==> src/rtl/sd_cmd_tx.sv <==
// SD host command-line transmitter: serializes the 48-bit command frame
// (start, transmission, index, argument, CRC7, end) on TICK boundaries,
// then holds the line released for GAP_BITS ticks before going idle.
module sd_cmd_tx #(
    parameter int unsigned GAP_BITS = 8
) (
    input  logic        CLK,
    input  logic        RST,
    input  logic        TICK,
    input  logic        START,
    input  logic [5:0]  CMD_IDX,
    input  logic [31:0] CMD_ARG,
    output logic        READY,
    output logic        DONE,
    output logic        CMD_O,
    output logic        CMD_OE,
    output logic [6:0]  CRC_O
);

    localparam int unsigned DATA_BITS = 40;
    localparam int unsigned CRC_BITS  = 7;
    localparam int unsigned CNT_W     = 8;

    typedef enum logic [2:0] {
        S_IDLE,
        S_WAIT,
        S_DATA,
        S_CRC,
        S_END,
        S_GAP
    } state_t;

    state_t                 state_q, state_d;
    logic [DATA_BITS-1:0]   shreg_q, shreg_d;
    logic [CRC_BITS-1:0]    crc_q,   crc_d;
    logic [CNT_W-1:0]       cnt_q,   cnt_d;
    logic                   ready_q, ready_d;
    logic                   done_q,  done_d;
    logic                   cmd_q,   cmd_d;
    logic                   oe_q,    oe_d;
    logic [CRC_BITS-1:0]    crc_o_q, crc_o_d;
    logic                   fb_c;

    // CRC7 feedback for the data bit currently at the head of the shifter
    assign fb_c = shreg_q[DATA_BITS-1] ^ crc_q[CRC_BITS-1];

    // Next-state, shifter, CRC and output computation
    always_comb begin
        state_d = state_q;
        shreg_d = shreg_q;
        crc_d   = crc_q;
        cnt_d   = cnt_q;
        ready_d = ready_q;
        done_d  = 1'b0;
        cmd_d   = cmd_q;
        oe_d    = oe_q;
        crc_o_d = crc_o_q;

        case (state_q)
            S_IDLE: begin
                // Accept only; the first bit waits for the next tick
                if (START) begin
                    shreg_d = {2'b01, CMD_IDX, CMD_ARG};
                    crc_d   = '0;
                    cnt_d   = '0;
                    ready_d = 1'b0;
                    state_d = S_WAIT;
                end
            end
            S_WAIT, S_DATA: begin
                if (TICK) begin
                    cmd_d   = shreg_q[DATA_BITS-1];
                    oe_d    = 1'b1;
                    shreg_d = {shreg_q[DATA_BITS-2:0], 1'b0};
                    crc_d   = {crc_q[5:3], crc_q[2] ^ fb_c, crc_q[1:0], fb_c};
                    cnt_d   = cnt_q + CNT_W'(1);
                    if (cnt_q == CNT_W'(DATA_BITS - 1)) begin
                        cnt_d   = '0;
                        state_d = S_CRC;
                    end else begin
                        state_d = S_DATA;
                    end
                end
            end
            S_CRC: begin
                // CRC is final here; publish it and shift it out MSB-first
                if (TICK) begin
                    cmd_d = crc_q[CRC_BITS-1];
                    crc_d = {crc_q[CRC_BITS-2:0], 1'b0};
                    if (cnt_q == '0) begin
                        crc_o_d = crc_q;
                    end
                    cnt_d = cnt_q + CNT_W'(1);
                    if (cnt_q == CNT_W'(CRC_BITS - 1)) begin
                        cnt_d   = '0;
                        state_d = S_END;
                    end
                end
            end
            S_END: begin
                if (TICK) begin
                    cmd_d   = 1'b1;
                    state_d = S_GAP;
                end
            end
            S_GAP: begin
                // Released line; the first gap tick is the release itself
                if (TICK) begin
                    cmd_d = 1'b1;
                    oe_d  = 1'b0;
                    cnt_d = cnt_q + CNT_W'(1);
                    if (cnt_q == CNT_W'(GAP_BITS - 1)) begin
                        cnt_d   = '0;
                        done_d  = 1'b1;
                        ready_d = 1'b1;
                        state_d = S_IDLE;
                    end
                end
            end
            default: begin
                state_d = S_IDLE;
            end
        endcase
    end

    // State and output registers; reset releases the pad immediately
    always_ff @(posedge CLK or posedge RST) begin
        if (RST) begin
            state_q <= S_IDLE;
            shreg_q <= '0;
            crc_q   <= '0;
            cnt_q   <= '0;
            ready_q <= 1'b1;
            done_q  <= 1'b0;
            cmd_q   <= 1'b1;
            oe_q    <= 1'b0;
            crc_o_q <= '0;
        end else begin
            state_q <= state_d;
            shreg_q <= shreg_d;
            crc_q   <= crc_d;
            cnt_q   <= cnt_d;
            ready_q <= ready_d;
            done_q  <= done_d;
            cmd_q   <= cmd_d;
            oe_q    <= oe_d;
            crc_o_q <= crc_o_d;
        end
    end

    assign READY  = ready_q;
    assign DONE   = done_q;
    assign CMD_O  = cmd_q;
    assign CMD_OE = oe_q;
    assign CRC_O  = crc_o_q;

endmodule

==> config.mk <==
export PLATFORM = ihp-sg13g2
export DESIGN_NAME = sd_cmd_tx
export DESIGN_NICKNAME = d
export VERILOG_FILES = /design/src/rtl/sd_cmd_tx.sv
export SDC_FILE = /design/constraint.sdc
export NUM_CORES = 1
export LEC_CHECK = 0
export BUFFER_PORTS_ARGS = -buffer_cell sg13g2_buf_1
export CAP_MARGIN = 40
export CELL_PAD_IN_SITES_DETAIL_PLACEMENT = 2
export CELL_PAD_IN_SITES_GLOBAL_PLACEMENT = 2
export CORE_ASPECT_RATIO = 0.7
export CORE_MARGIN = 22
export CORE_UTILIZATION = 41
export DETAILED_ROUTE_END_ITERATION = 16
export PLACE_DENSITY = 0.95
export SYNTH_ARGS = -nofsm -noshare
export SYNTH_HDL_FRONTEND = slang
export SYNTH_SLANG_ARGS = --single-unit
export TNS_END_PERCENT = 30
==> constraint.sdc <==
create_clock -name CLK -period 4.1 [get_ports CLK]
set_clock_uncertainty 0.05 [all_clocks]
set_input_delay 0.205 -clock CLK [delete_from_list [all_inputs] [get_ports CLK]]
set_output_delay 0.205 -clock CLK [all_outputs]
set_load 0.005 [all_outputs]
==> results of run 1 <==
## how the worst min path moves through the flow
stage / startpoint / to / slack (ns) / depth (start not counted)
after floorplan: shreg_q[36]$_DFFE_PP0P_ / shreg_q[36]$_DFFE_PP0P_ / 0.21 / 2
after global placement: shreg_q[27]$_DFFE_PP0P_ / shreg_q[27]$_DFFE_PP0P_ / 0.22 / 2
after detailed placement: shreg_q[24]$_DFFE_PP0P_ / shreg_q[24]$_DFFE_PP0P_ / 0.23 / 2
after CTS: TICK / crc_q[3]$_DFFE_PP0P_ / 0.07 / 3
after global routing: TICK / crc_q[3]$_DFFE_PP0P_ / 0.07 / 3
final: TICK / crc_q[3]$_DFFE_PP0P_ / 0.08 / 3
## final cells by class
cell class | instances | area, sq um
clock inverters | 11 | 59.9
flip-flops and latches | 69 | 3380
multi-input cells | 283 | 2690
clock buffers | 17 | 749
fillers | 969 | 7600
inverters | 11 | 59.9
repair buffers | 96 | 697
## routing by layer
layer | share of wire | vias up | GRT usage
Metal2 | 0.60 | 1573 | 0.214
Metal5 | 0 | - | 0
Metal4 | 0.0068 | 0 | 0
Metal3 | 0.39 | 39 | 0.103
Metal1 | - | 1597 | -
## cells in the mapped netlist (all sizes together), types with 5 or more instances
cell type,number
a21o,8
a21oi,45
a22oi,10
buf,27
dfrbpq,69
inv,11
mux2,10
nand2,53
nand3,7
nand4,5
nor2,9
nor2b,39
nor3,6
nor4,6
o21ai,63
## critical path: stages, from the launching register on
cell,delay [ns]
dfrbpq_1,0.20
buf_1,0.18
xnor2_1,0.16
nor2_1,0.11
buf_1,0.19
buf_1,0.18
buf_1,0.17
buf_1,0.17
buf_1,0.19
nor2b_1,0.08
a21oi_1,0.11
o21ai_1,0.08
## cell usage in the layout, fill, tap and decap left out, drive strengths merged, types with 6 or more instances in the layout
cell type	n
nor4	6
nor3	6
a22oi	10
nor2	9
nor2b	39
mux2	10
nand2	53
buf	113
inv	22
a21oi	45
dfrbpq	69
nand3	7
o21ai	63
a21o	8
## stage by stage
| stage | setup slack, ns | instances | instance area, sq um |
|---|---|---|---|
| 3_3_place_gp | 2.39 | 459 | 6830 |
| 2_1_floorplan | 2.43 | 390 | 6410 |
| 4_1_cts | 2.15 | 487 | 7640 |
| 6_report | 2.12 | 487 | 7640 |
| 5_1_grt | 1.98 | 487 | 7640 |
| 3_5_place_dp | 2.24 | 459 | 6830 |
## report_power, final
part	internal (uW)	switching, uW	total [uW]
Sequential	1300	119	1420
Clock	591	254	846
Combinational	325	642	967
Total	2210	1020	3230
## cells by family (layout without fill, tap and decap cells)
logic type,count (synthesis),count (layout)
AND/OR/NAND/NOR,143,143
buffers and inverters,38,135
XOR/XNOR,3,3
flip-flops,69,69
AO/OA/AOI/OAI,127,127
multiplexers,10,10
## registers in the layout (all words and copies together), names as in the netlist
register,flops
shreg_q,40
cnt_q,8
state_q,3
READY,1
CMD_O,1
CRC_O,7
DONE,1
CMD_OE,1
crc_q,7
==> metrics.cfg, run 1 <==
[synth]
synth-xor-area-share=0.00679
synth_comb_area_leader=simple AND/OR/NAND/NOR gates
synth_top_cell_by_area=dfrbpq_1
syn_inst=390
seq_area_frac_synth=0.527
synth-simple-area-share=0.196
ys_ff_latch=69
avgSynthCellArea_sq_um=16.4
yosysWarnings=1
ys_top_cells_by_area=dfrbpq_1 53%, o21ai_1 8.9%, a21oi_1 6.2%
ys.flop_type=dfrbpq_1
netlist_area_sq_mm=0.00641
synth_compound_area_frac=0.189
ys_types=34
synth_mux_area_frac=0.0283
synth_nets=432
synth_top_area_share=0.527

[sta]
drv_fanout=1
worstMarginPinSlew_ns=0.471
rsz0062_at_grt=false
min_period_ns=1.98
slew_viol_final=0
fin_hold_ws_ns=0.0801
period_share=0.482
setup_viol=0
fmax_mhz=506
fin_setup_tns_ns=0
max_slew_margin=0.812
finalHoldViolations=0

[flow_run]
max-cap-violations=0

[clock_tree]
cts_tree=done
cts_max_level=4
cts_max_path_buffers=2
cts.clk_slew.worst_paths_ns=0.03
numCtsBuffers=17
clk_latency_ns=0.30
cts.sinks=69
cts_setup_buffers=0
cts_hold_buf=0
ctsResizeCount=0
clockRootBuffer=buf_8

[floorplanning]
num_rows=27
initial_utilization=0.421
taps=0
dieWidth_um=193
coreArea_sq_mm=0.0152
dieHeight_um=149
dieArea_sq_mm=0.0288
ios=53

[critical_path]
rrSetupSlack_ns=2.12
critPathLaunchType=register
end_kind=register
worst-path-max-fanout=8
cp-startpoint=state_q[0]$_DFFE_PP0P_
cp.arrival_ns=2.09
r2r-start=state_q[0]$_DFFE_PP0P_
regToRegEndpoint=shreg_q[4]$_DFFE_PP0P_
critical_path_required_ns=4.22
reg2regPathDepth=11
path_class=register to register
endpoint=shreg_q[4]$_DFFE_PP0P_

[routing]
viasPerCell=6.59
avgRoutedWirePerCell_um=32.4
vias=3209
ant_nets=0
route.metal4.wl_um=107
wl_metal3_um=6160
dr.first_iter.drc_count=222
drc=0
dr.pass1.iters=4
wl_um=15800
wl_metal2_um=9520

[placement]
dpl.hpwl_um=11100
gp_congestion=0.485
io_buffers=52

[finish]
final_nets=520
final_util=0.501
layout-drive-gt1-share=0.0452
antenna_cells=0
area_growth_pct=19.1

[grt]
overflow=0
antenna_found_initial=0
grt.total_usage=0.0758
grt_pass1_wl_um=24400
grt_max_degree=17
grt_pass1_vias=3431

[power_and_ir_drop]
leakagePower_uw=0.513
p_per_area_mw_per_mm2=423
finalPower_uw=3230
vdd_drop_max_mv=3.54

[hold_path]
worst_hold_path_type=input port to register

[status]
run_status=finished, violations left
violations=max-fanout violations

Note: power is estimated with default switching activity, not from simulation.
==> inputs of run 2 (changes only) <==
- ABC_AREA: not set -> 1
- CORE_UTILIZATION: 41 -> 33
- PLACE_DENSITY: 0.95 -> 0.88
- clock period: 4.1 -> 1.7 ns (I/O delays scaled with it)
==> run 2 against run 1 <==
Against the previous run:
- the flow still finishes with violations (max-fanout violations)
- wire length is 11% lower
- die area is 15% higher
- fmax is 31% higher
- critical endpoint is now cnt_q[2]$_DFFE_PP0P_
==> metrics.cfg, run 2 <==
[clock_tree]
numCtsBuffers=17  ; unchanged
cts.clk_slew.worst_paths_ns=0.03  ; about the same
clk_latency_ns=0.29  ; about the same
cts_max_path_buffers=2  ; unchanged
cts_max_level=4  ; unchanged
cts_setup_buffers=0  ; unchanged
cts.sinks=69  ; unchanged
cts_tree=done
clockRootBuffer=buf_8

[synth]
synth.most_common_cell=o21ai_1
seq_area_frac_synth=0.545  ; +0.0175
ys.flop_type=dfrbpq_1
synth_common_cells=93 x o21ai_1, 84 x nand2_1, 69 x dfrbpq_1
ys_ff_latch=69  ; unchanged
synth_top_cell_by_area=dfrbpq_1
ys_top_cells_by_area=dfrbpq_1 54%, o21ai_1 14%, nand2_1 9.8%
ys_types=24  ; -29%
synth_nets=448  ; +3.7%
synth_top_area_share=0.545  ; +0.0175
syn_inst=406  ; +4.1%
avgSynthCellArea_sq_um=15.3  ; -7.0%
yosysWarnings=1  ; unchanged
netlist_area_sq_mm=0.00621  ; -3.2%

[placement]
dpl.hpwl_um=10700  ; -3.6%
pre_cts_slack_ns=0.221  ; -2.02 ns
io_buffers=52  ; unchanged
gp_congestion=0.504  ; +4.0%

[routing]
ant_nets=0  ; unchanged
viasPerCell=5.84  ; -11%
drc=0  ; unchanged
dr.first_iter.drc_count=118  ; -47%
vias=3052  ; -4.9%
dr.pass1.iters=4  ; unchanged
wl_um=14100  ; -11%
avgRoutedWirePerCell_um=27.0  ; -17%

[grt]
grt_pass1_vias=3536  ; +3.1%
grt_pass1_wl_um=22800  ; -6.5%
overflow=0  ; unchanged
grt.total_usage=0.0595  ; -0.0164
grt_max_degree=17  ; unchanged
antenna_found_initial=0  ; unchanged

[sta]
setup_viol=0  ; unchanged
slew_viol_final=0  ; unchanged
fin_setup_tns_ns=0  ; unchanged
worstMarginPinSlew_ns=0.300  ; -0.171 ns
drv_fanout=1  ; unchanged
min_period_ns=1.51  ; -0.466 ns
layout_setup_ws_ns=0.189  ; -1.93 ns
period_share=0.889  ; +0.407
finalHoldViolations=0  ; unchanged
rsz0062_at_grt=false
max_slew_margin=0.880  ; +0.0680
fmax_mhz=662  ; +31%

[status]
violations=max-fanout violations
run_status=finished, violations left

[power_and_ir_drop]
leakagePower_uw=0.707  ; +38%
p_seq_frac=0.451  ; +0.013
p_per_area_mw_per_mm2=1000  ; +140%
power.share.clock=0.262  ; about the same
p_switching_uw=2310  ; +130%
p_int_uw=5390  ; +140%
netSwitchingFraction=0.300  ; -0.0148
power_frac_comb=0.287  ; -0.013
vdd_drop_max_mv=27.2  ; +670%

[floorplanning]
coreArea_sq_mm=0.0186  ; +22%
dieArea_sq_mm=0.0330  ; +15%
num_rows=30  ; +11%
taps=0  ; unchanged
initial_utilization=0.334  ; -0.0866
dieWidth_um=208  ; +7.5%
dieHeight_um=159  ; +6.8%
ios=53  ; unchanged

[critical_path]
path_class=register to register
cp.arrival_ns=1.61  ; -0.48 ns
critPathLaunchType=register
rrSetupSlack_ns=0.19  ; -1.93 ns
critical_path_required_ns=1.80  ; -2.42 ns
path_cells=nor2_2 -> inv_2 -> nand3_1 -> nand4_1 -> nand2_2 -> buf_1 -> nand2_1 -> o21ai_1
critPathMaxStageDelay_ns=0.27  ; +0.07 ns
worst-path-max-fanout=8  ; unchanged
worst_path_max_delay_cell=nand4_1
end_kind=register

[finish]
final_nets=556  ; +6.9%
top_regs=shreg_q x40, cnt_q x8
layout-drive-gt1-share=0.0440  ; -0.00120
largest_reg_flops=40  ; unchanged
mostFrequentLayoutCell=buf_1
area_growth_pct=24.1
antenna_cells=0  ; unchanged
layout_common_cells=97 x buf_1, 93 x o21ai_1, 84 x nand2_1, 69 x dfrbpq_1, 42 x inv_1
top_register=shreg_q

[hold_path]
worst_hold_path_type=input port to register

[flow_run]
max-cap-violations=0  ; unchanged

==> run 2: cell types whose count changed after synthesis, moves of 9 or more <==
cell / delta
nor2b_1: -37
nand2b_1: +34
a21oi_1: -31
nand2_1: +31
o21ai_1: +30
inv_1: +20
nor2_1: +14
mux2_1: -9
==> run 2: power by group through the flow <==
stage | registers [uW] | clock network, uW | logic, uW
6_report | 3470 | 2020 | 2210
3_3_place_gp | 3460 | 0 | 2040
5_1_grt | 3530 | 2110 | 2550
4_1_cts | 3480 | 2040 | 2240
2_1_floorplan | 3410 | 0 | 1590
3_5_place_dp | 3490 | 0 | 2180
==> run 2: per-layer routing <==
metal | track usage | wire [um]
Metal2 | 0.143 | 7700
Metal5 | 0 | 0
Metal3 | 0.0990 | 6280
Metal4 | 0.000264 | 119
==> run 2: path summary, 6_finish.rpt <==
kind,startpoint,cells after the start,to
worst max-delay path,state_q[1]$_DFFE_PP0P_,8,cnt_q[2]$_DFFE_PP0P_
worst min-delay path,CMD_IDX[5],3,shreg_q[37]$_DFFE_PP0P_
worst max register to register,state_q[1]$_DFFE_PP0P_,8,cnt_q[2]$_DFFE_PP0P_
worst min register to register,shreg_q[13]$_DFFE_PP0P_,2,shreg_q[13]$_DFFE_PP0P_
max in group asynchronous,RST,4,shreg_q[19]$_DFFE_PP0P_
min in group asynchronous,RST,2,cnt_q[7]$_DFFE_PP0P_
==> run 2: area by class of cell <==
cell class,instances,area [sq um]
Inverter,33,183
Timing Repair Buffer,108,876
Fill cell,1268,10900
Multi-Input combinational cell,285,2450
Clock inverter,11,59.9
Clock buffer,17,749
Sequential cell,69,3380
==> run 2: timing repair <==
| item | in CTS | in global routing |
|---|---|---|
| resized for setup | 0 | 0 |
| hold buffers | 10 | 0 |
| endpoints found under the setup margin | 0 | 0 |
| hold endpoints to repair | 10 | 0 |
==> run 2: metrics by stage <==
stage	instances	hold WS, ns	power, uW	area [sq um]	util
2_1_floorplan	406	0.138	5010	6210	-
3_3_place_gp	485	0.226	5500	6730	0.363
3_5_place_dp	485	0.229	5670	6730	0.363
4_1_cts	523	0.000828	7760	7700	0.415
5_1_grt	523	0.00131	8190	7700	0.415
6_report	523	0.00539	7700	7700	0.415
==> run 2: kinds of logic after synthesis <==
| logic type | count (synthesis) | synth area share |
|---|---|---|
| simple gates | 170 | 0.220 |
| flops | 69 | 0.545 |
| compound gates | 108 | 0.158 |
| mux | 1 | 0.00292 |
| buf+inv | 52 | 0.0599 |
| xor+xnor | 6 | 0.0140 |
==> run 2: critical path, delay by kind of cell, from the launching register on <==
family,cells,cell delay (ns)
buffers and inverters,2,0.25
AO/OA/AOI/OAI,1,0.06
flip-flops,1,0.25
AND/OR/NAND/NOR,5,0.78
==> inputs of run 3 (changes only) <==
- ABC_AREA: 1 -> not set
- CORE_UTILIZATION: 33 -> 34
==> run 3 against run 2 <==
Against the previous run:
- the run still ends with max-fanout violations unresolved
- setup slack got worse by 0.024 ns
- core utilization increased by 1.6 points
- clock power about the same
- critical path type is now input port to register
==> metrics.cfg, run 3 (same netlist as run 1, synthesis figures left out) <==
[finish]
top_regs=shreg_q x40, cnt_q x8
final_nets=546  ; -1.8%
area_growth_pct=24.6
antenna_cells=0  ; unchanged
layout_common_cells=99 x buf_1, 69 x dfrbpq_1, 63 x o21ai_1, 53 x nand2_1, 44 x a21oi_1
multi_input_comb_area_sq_mm=0.00269  ; +9.8%
layout-drive-gt1-share=0.0546  ; +0.0106
seq_area_sq_mm=0.00338  ; unchanged
mostFrequentLayoutCell=buf_1
largest_reg_flops=40  ; unchanged
fillers=1196  ; -5.7%
top_register=shreg_q

[sta]
setup_viol=0  ; unchanged
worstMarginPinSlew_ns=0.269  ; -0.0307 ns
drv_fanout=1  ; unchanged
fmax_mhz=652  ; -1.6%
period_share=0.903  ; +0.0141
finalHoldViolations=0  ; unchanged
rsz0062_at_grt=false
min_period_ns=1.53  ; +0.0239 ns
fin_setup_tns_ns=0  ; unchanged
layout_setup_ws_ns=0.165  ; -0.0239 ns
slew_viol_final=0  ; unchanged
max_slew_margin=0.893  ; +0.0122

[clock_tree]
cts_max_level=4  ; unchanged
cts_tree=done
numCtsBuffers=17  ; unchanged
cts.sinks=69  ; unchanged
cts_max_path_buffers=2  ; unchanged
clockRootBuffer=buf_8
clk_latency_ns=0.31  ; +0.02 ns
cts.clk_slew.worst_paths_ns=0.03  ; about the same

[grt]
antenna_found_initial=0  ; unchanged
grt_pass1_vias=3535  ; -0.028%
grt_pass1_wl_um=25400  ; +11%
grt.total_usage=0.0680  ; +0.00852
overflow=0  ; unchanged
grt_max_degree=17  ; unchanged

[power_and_ir_drop]
finalPower_uw=7880  ; +2.4%
leakagePower_uw=0.707  ; about the same
vdd_drop_max_mv=15.3  ; -44%
p_per_area_mw_per_mm2=986  ; -1.3%

[routing]
vias=3286  ; +7.7%
wl_metal3_um=6690  ; +6.5%
ant_nets=0  ; unchanged
viasPerCell=6.41  ; +9.8%
wl_um=16500  ; +17%
dr.pass1.iters=4  ; unchanged
route.metal4.wl_um=216  ; +82%
avgRoutedWirePerCell_um=32.2  ; +19%
wl_metal2_um=9540  ; +24%
drc=0  ; unchanged
routed.top_layer=Metal5
dr.first_iter.drc_count=220  ; +86%

[floorplanning]
dieWidth_um=208  ; +0.12%
coreArea_sq_mm=0.0186  ; unchanged
dieHeight_um=159  ; +0.11%
taps=0  ; unchanged
ios=53  ; unchanged
num_rows=30  ; unchanged
initial_utilization=0.346  ; +0.0111
dieArea_sq_mm=0.0331  ; +0.22%

[hold_path]
min_from=CMD_ARG[1]
min_to=shreg_q[1]$_DFFE_PP0P_
min_path_cells=4  ; +1
worst_hold_path_type=input port to register

[placement]
dpl.hpwl_um=11200  ; +4.8%
gp_congestion=0.484  ; -4.0%
io_buffers=52  ; unchanged
pre_cts_slack_ns=0.242  ; +0.0212 ns

[critical_path]
rrSetupSlack_ns=0.17  ; -0.02 ns
regToRegEndpoint=shreg_q[6]$_DFFE_PP0P_
path_class=input port to register
worst-path-max-fanout=7  ; -1
cp.arrival_ns=1.63  ; +0.02 ns
critPathLaunchType=input port
r2r-start=state_q[1]$_DFFE_PP0P_
reg2regPathDepth=8  ; unchanged
end_kind=register
critical_path_required_ns=1.80  ; about the same

[flow_run]
max-cap-violations=0  ; unchanged

[status]
violations=max-fanout violations
run_status=finished, violations left

==> run 3: where the power goes <==
part	total, uW	switching, uW	internal (uW)
clock	2040	613	1430
combinational	2420	1570	850
sequential	3430	297	3130
total	7880	2480	5410
==> run 3: worst max path at each step <==
stage                                      start                 endpoint  depth (start not counted)
after floorplan                              RST        CMD_O$_DFFE_PP1P_                          1
after global placement    state_q[1]$_DFFE_PP0P_  shreg_q[33]$_DFFE_PP0P_                          7
after global routing      state_q[1]$_DFFE_PP0P_   shreg_q[5]$_DFFE_PP0P_                          8
final                                       TICK  shreg_q[20]$_DFFE_PP0P_                          8
after detailed placement  state_q[1]$_DFFE_PP0P_   shreg_q[6]$_DFFE_PP0P_                          7
after CTS                 state_q[0]$_DFFE_PP0P_     cnt_q[2]$_DFFE_PP0P_                          6
==> run 3: critical path, stage by stage <==
cell and delay, ns:
dlygate4sd3_1 0.37, buf_1 0.17, nand2_1 0.15, nand3_1 0.08
nand3_1 0.24, buf_2 0.19, buf_1 0.15, o21ai_1 0.18
==> run 3: timing repair <==
| action | 4_1_cts | 5_1_grt |
|---|---|---|
| endpoints found under the setup margin | 0 | 0 |
| hold buffers | 14 | 3 |
| hold endpoints to repair | 14 | 3 |
| setup buffers | 0 | 0 |
| resized for setup | 0 | 0 |
==> run 3: metrics by stage <==
stage	cells	area, sq um	hold WS, ns	util
2_1_floorplan	390	6410	0.140	-
3_3_place_gp	468	6910	0.222	0.372
3_5_place_dp	468	6910	0.229	0.372
4_1_cts	510	7950	0.000549	0.428
5_1_grt	513	7990	0.00376	0.431
6_report	513	7990	0.00727	0.431
==> run 3: metal layers <==
| layer | vias to the layer above | GRT usage |
|---|---|---|
| Metal5 | - | 0 |
| Metal4 | 3 | 0 |
| Metal2 | 1578 | 0.181 |
| Metal3 | 53 | 0.0994 |
| Metal1 | 1652 | - |
==> run 3: layout make-up <==
class | instances | area share
flip-flops and latches | 69 | 0.423
multi-input cells | 283 | 0.337
repair buffers | 122 | 0.131
clock buffers | 17 | 0.0937
clock inverters | 11 | 0.00749
inverters | 11 | 0.00749
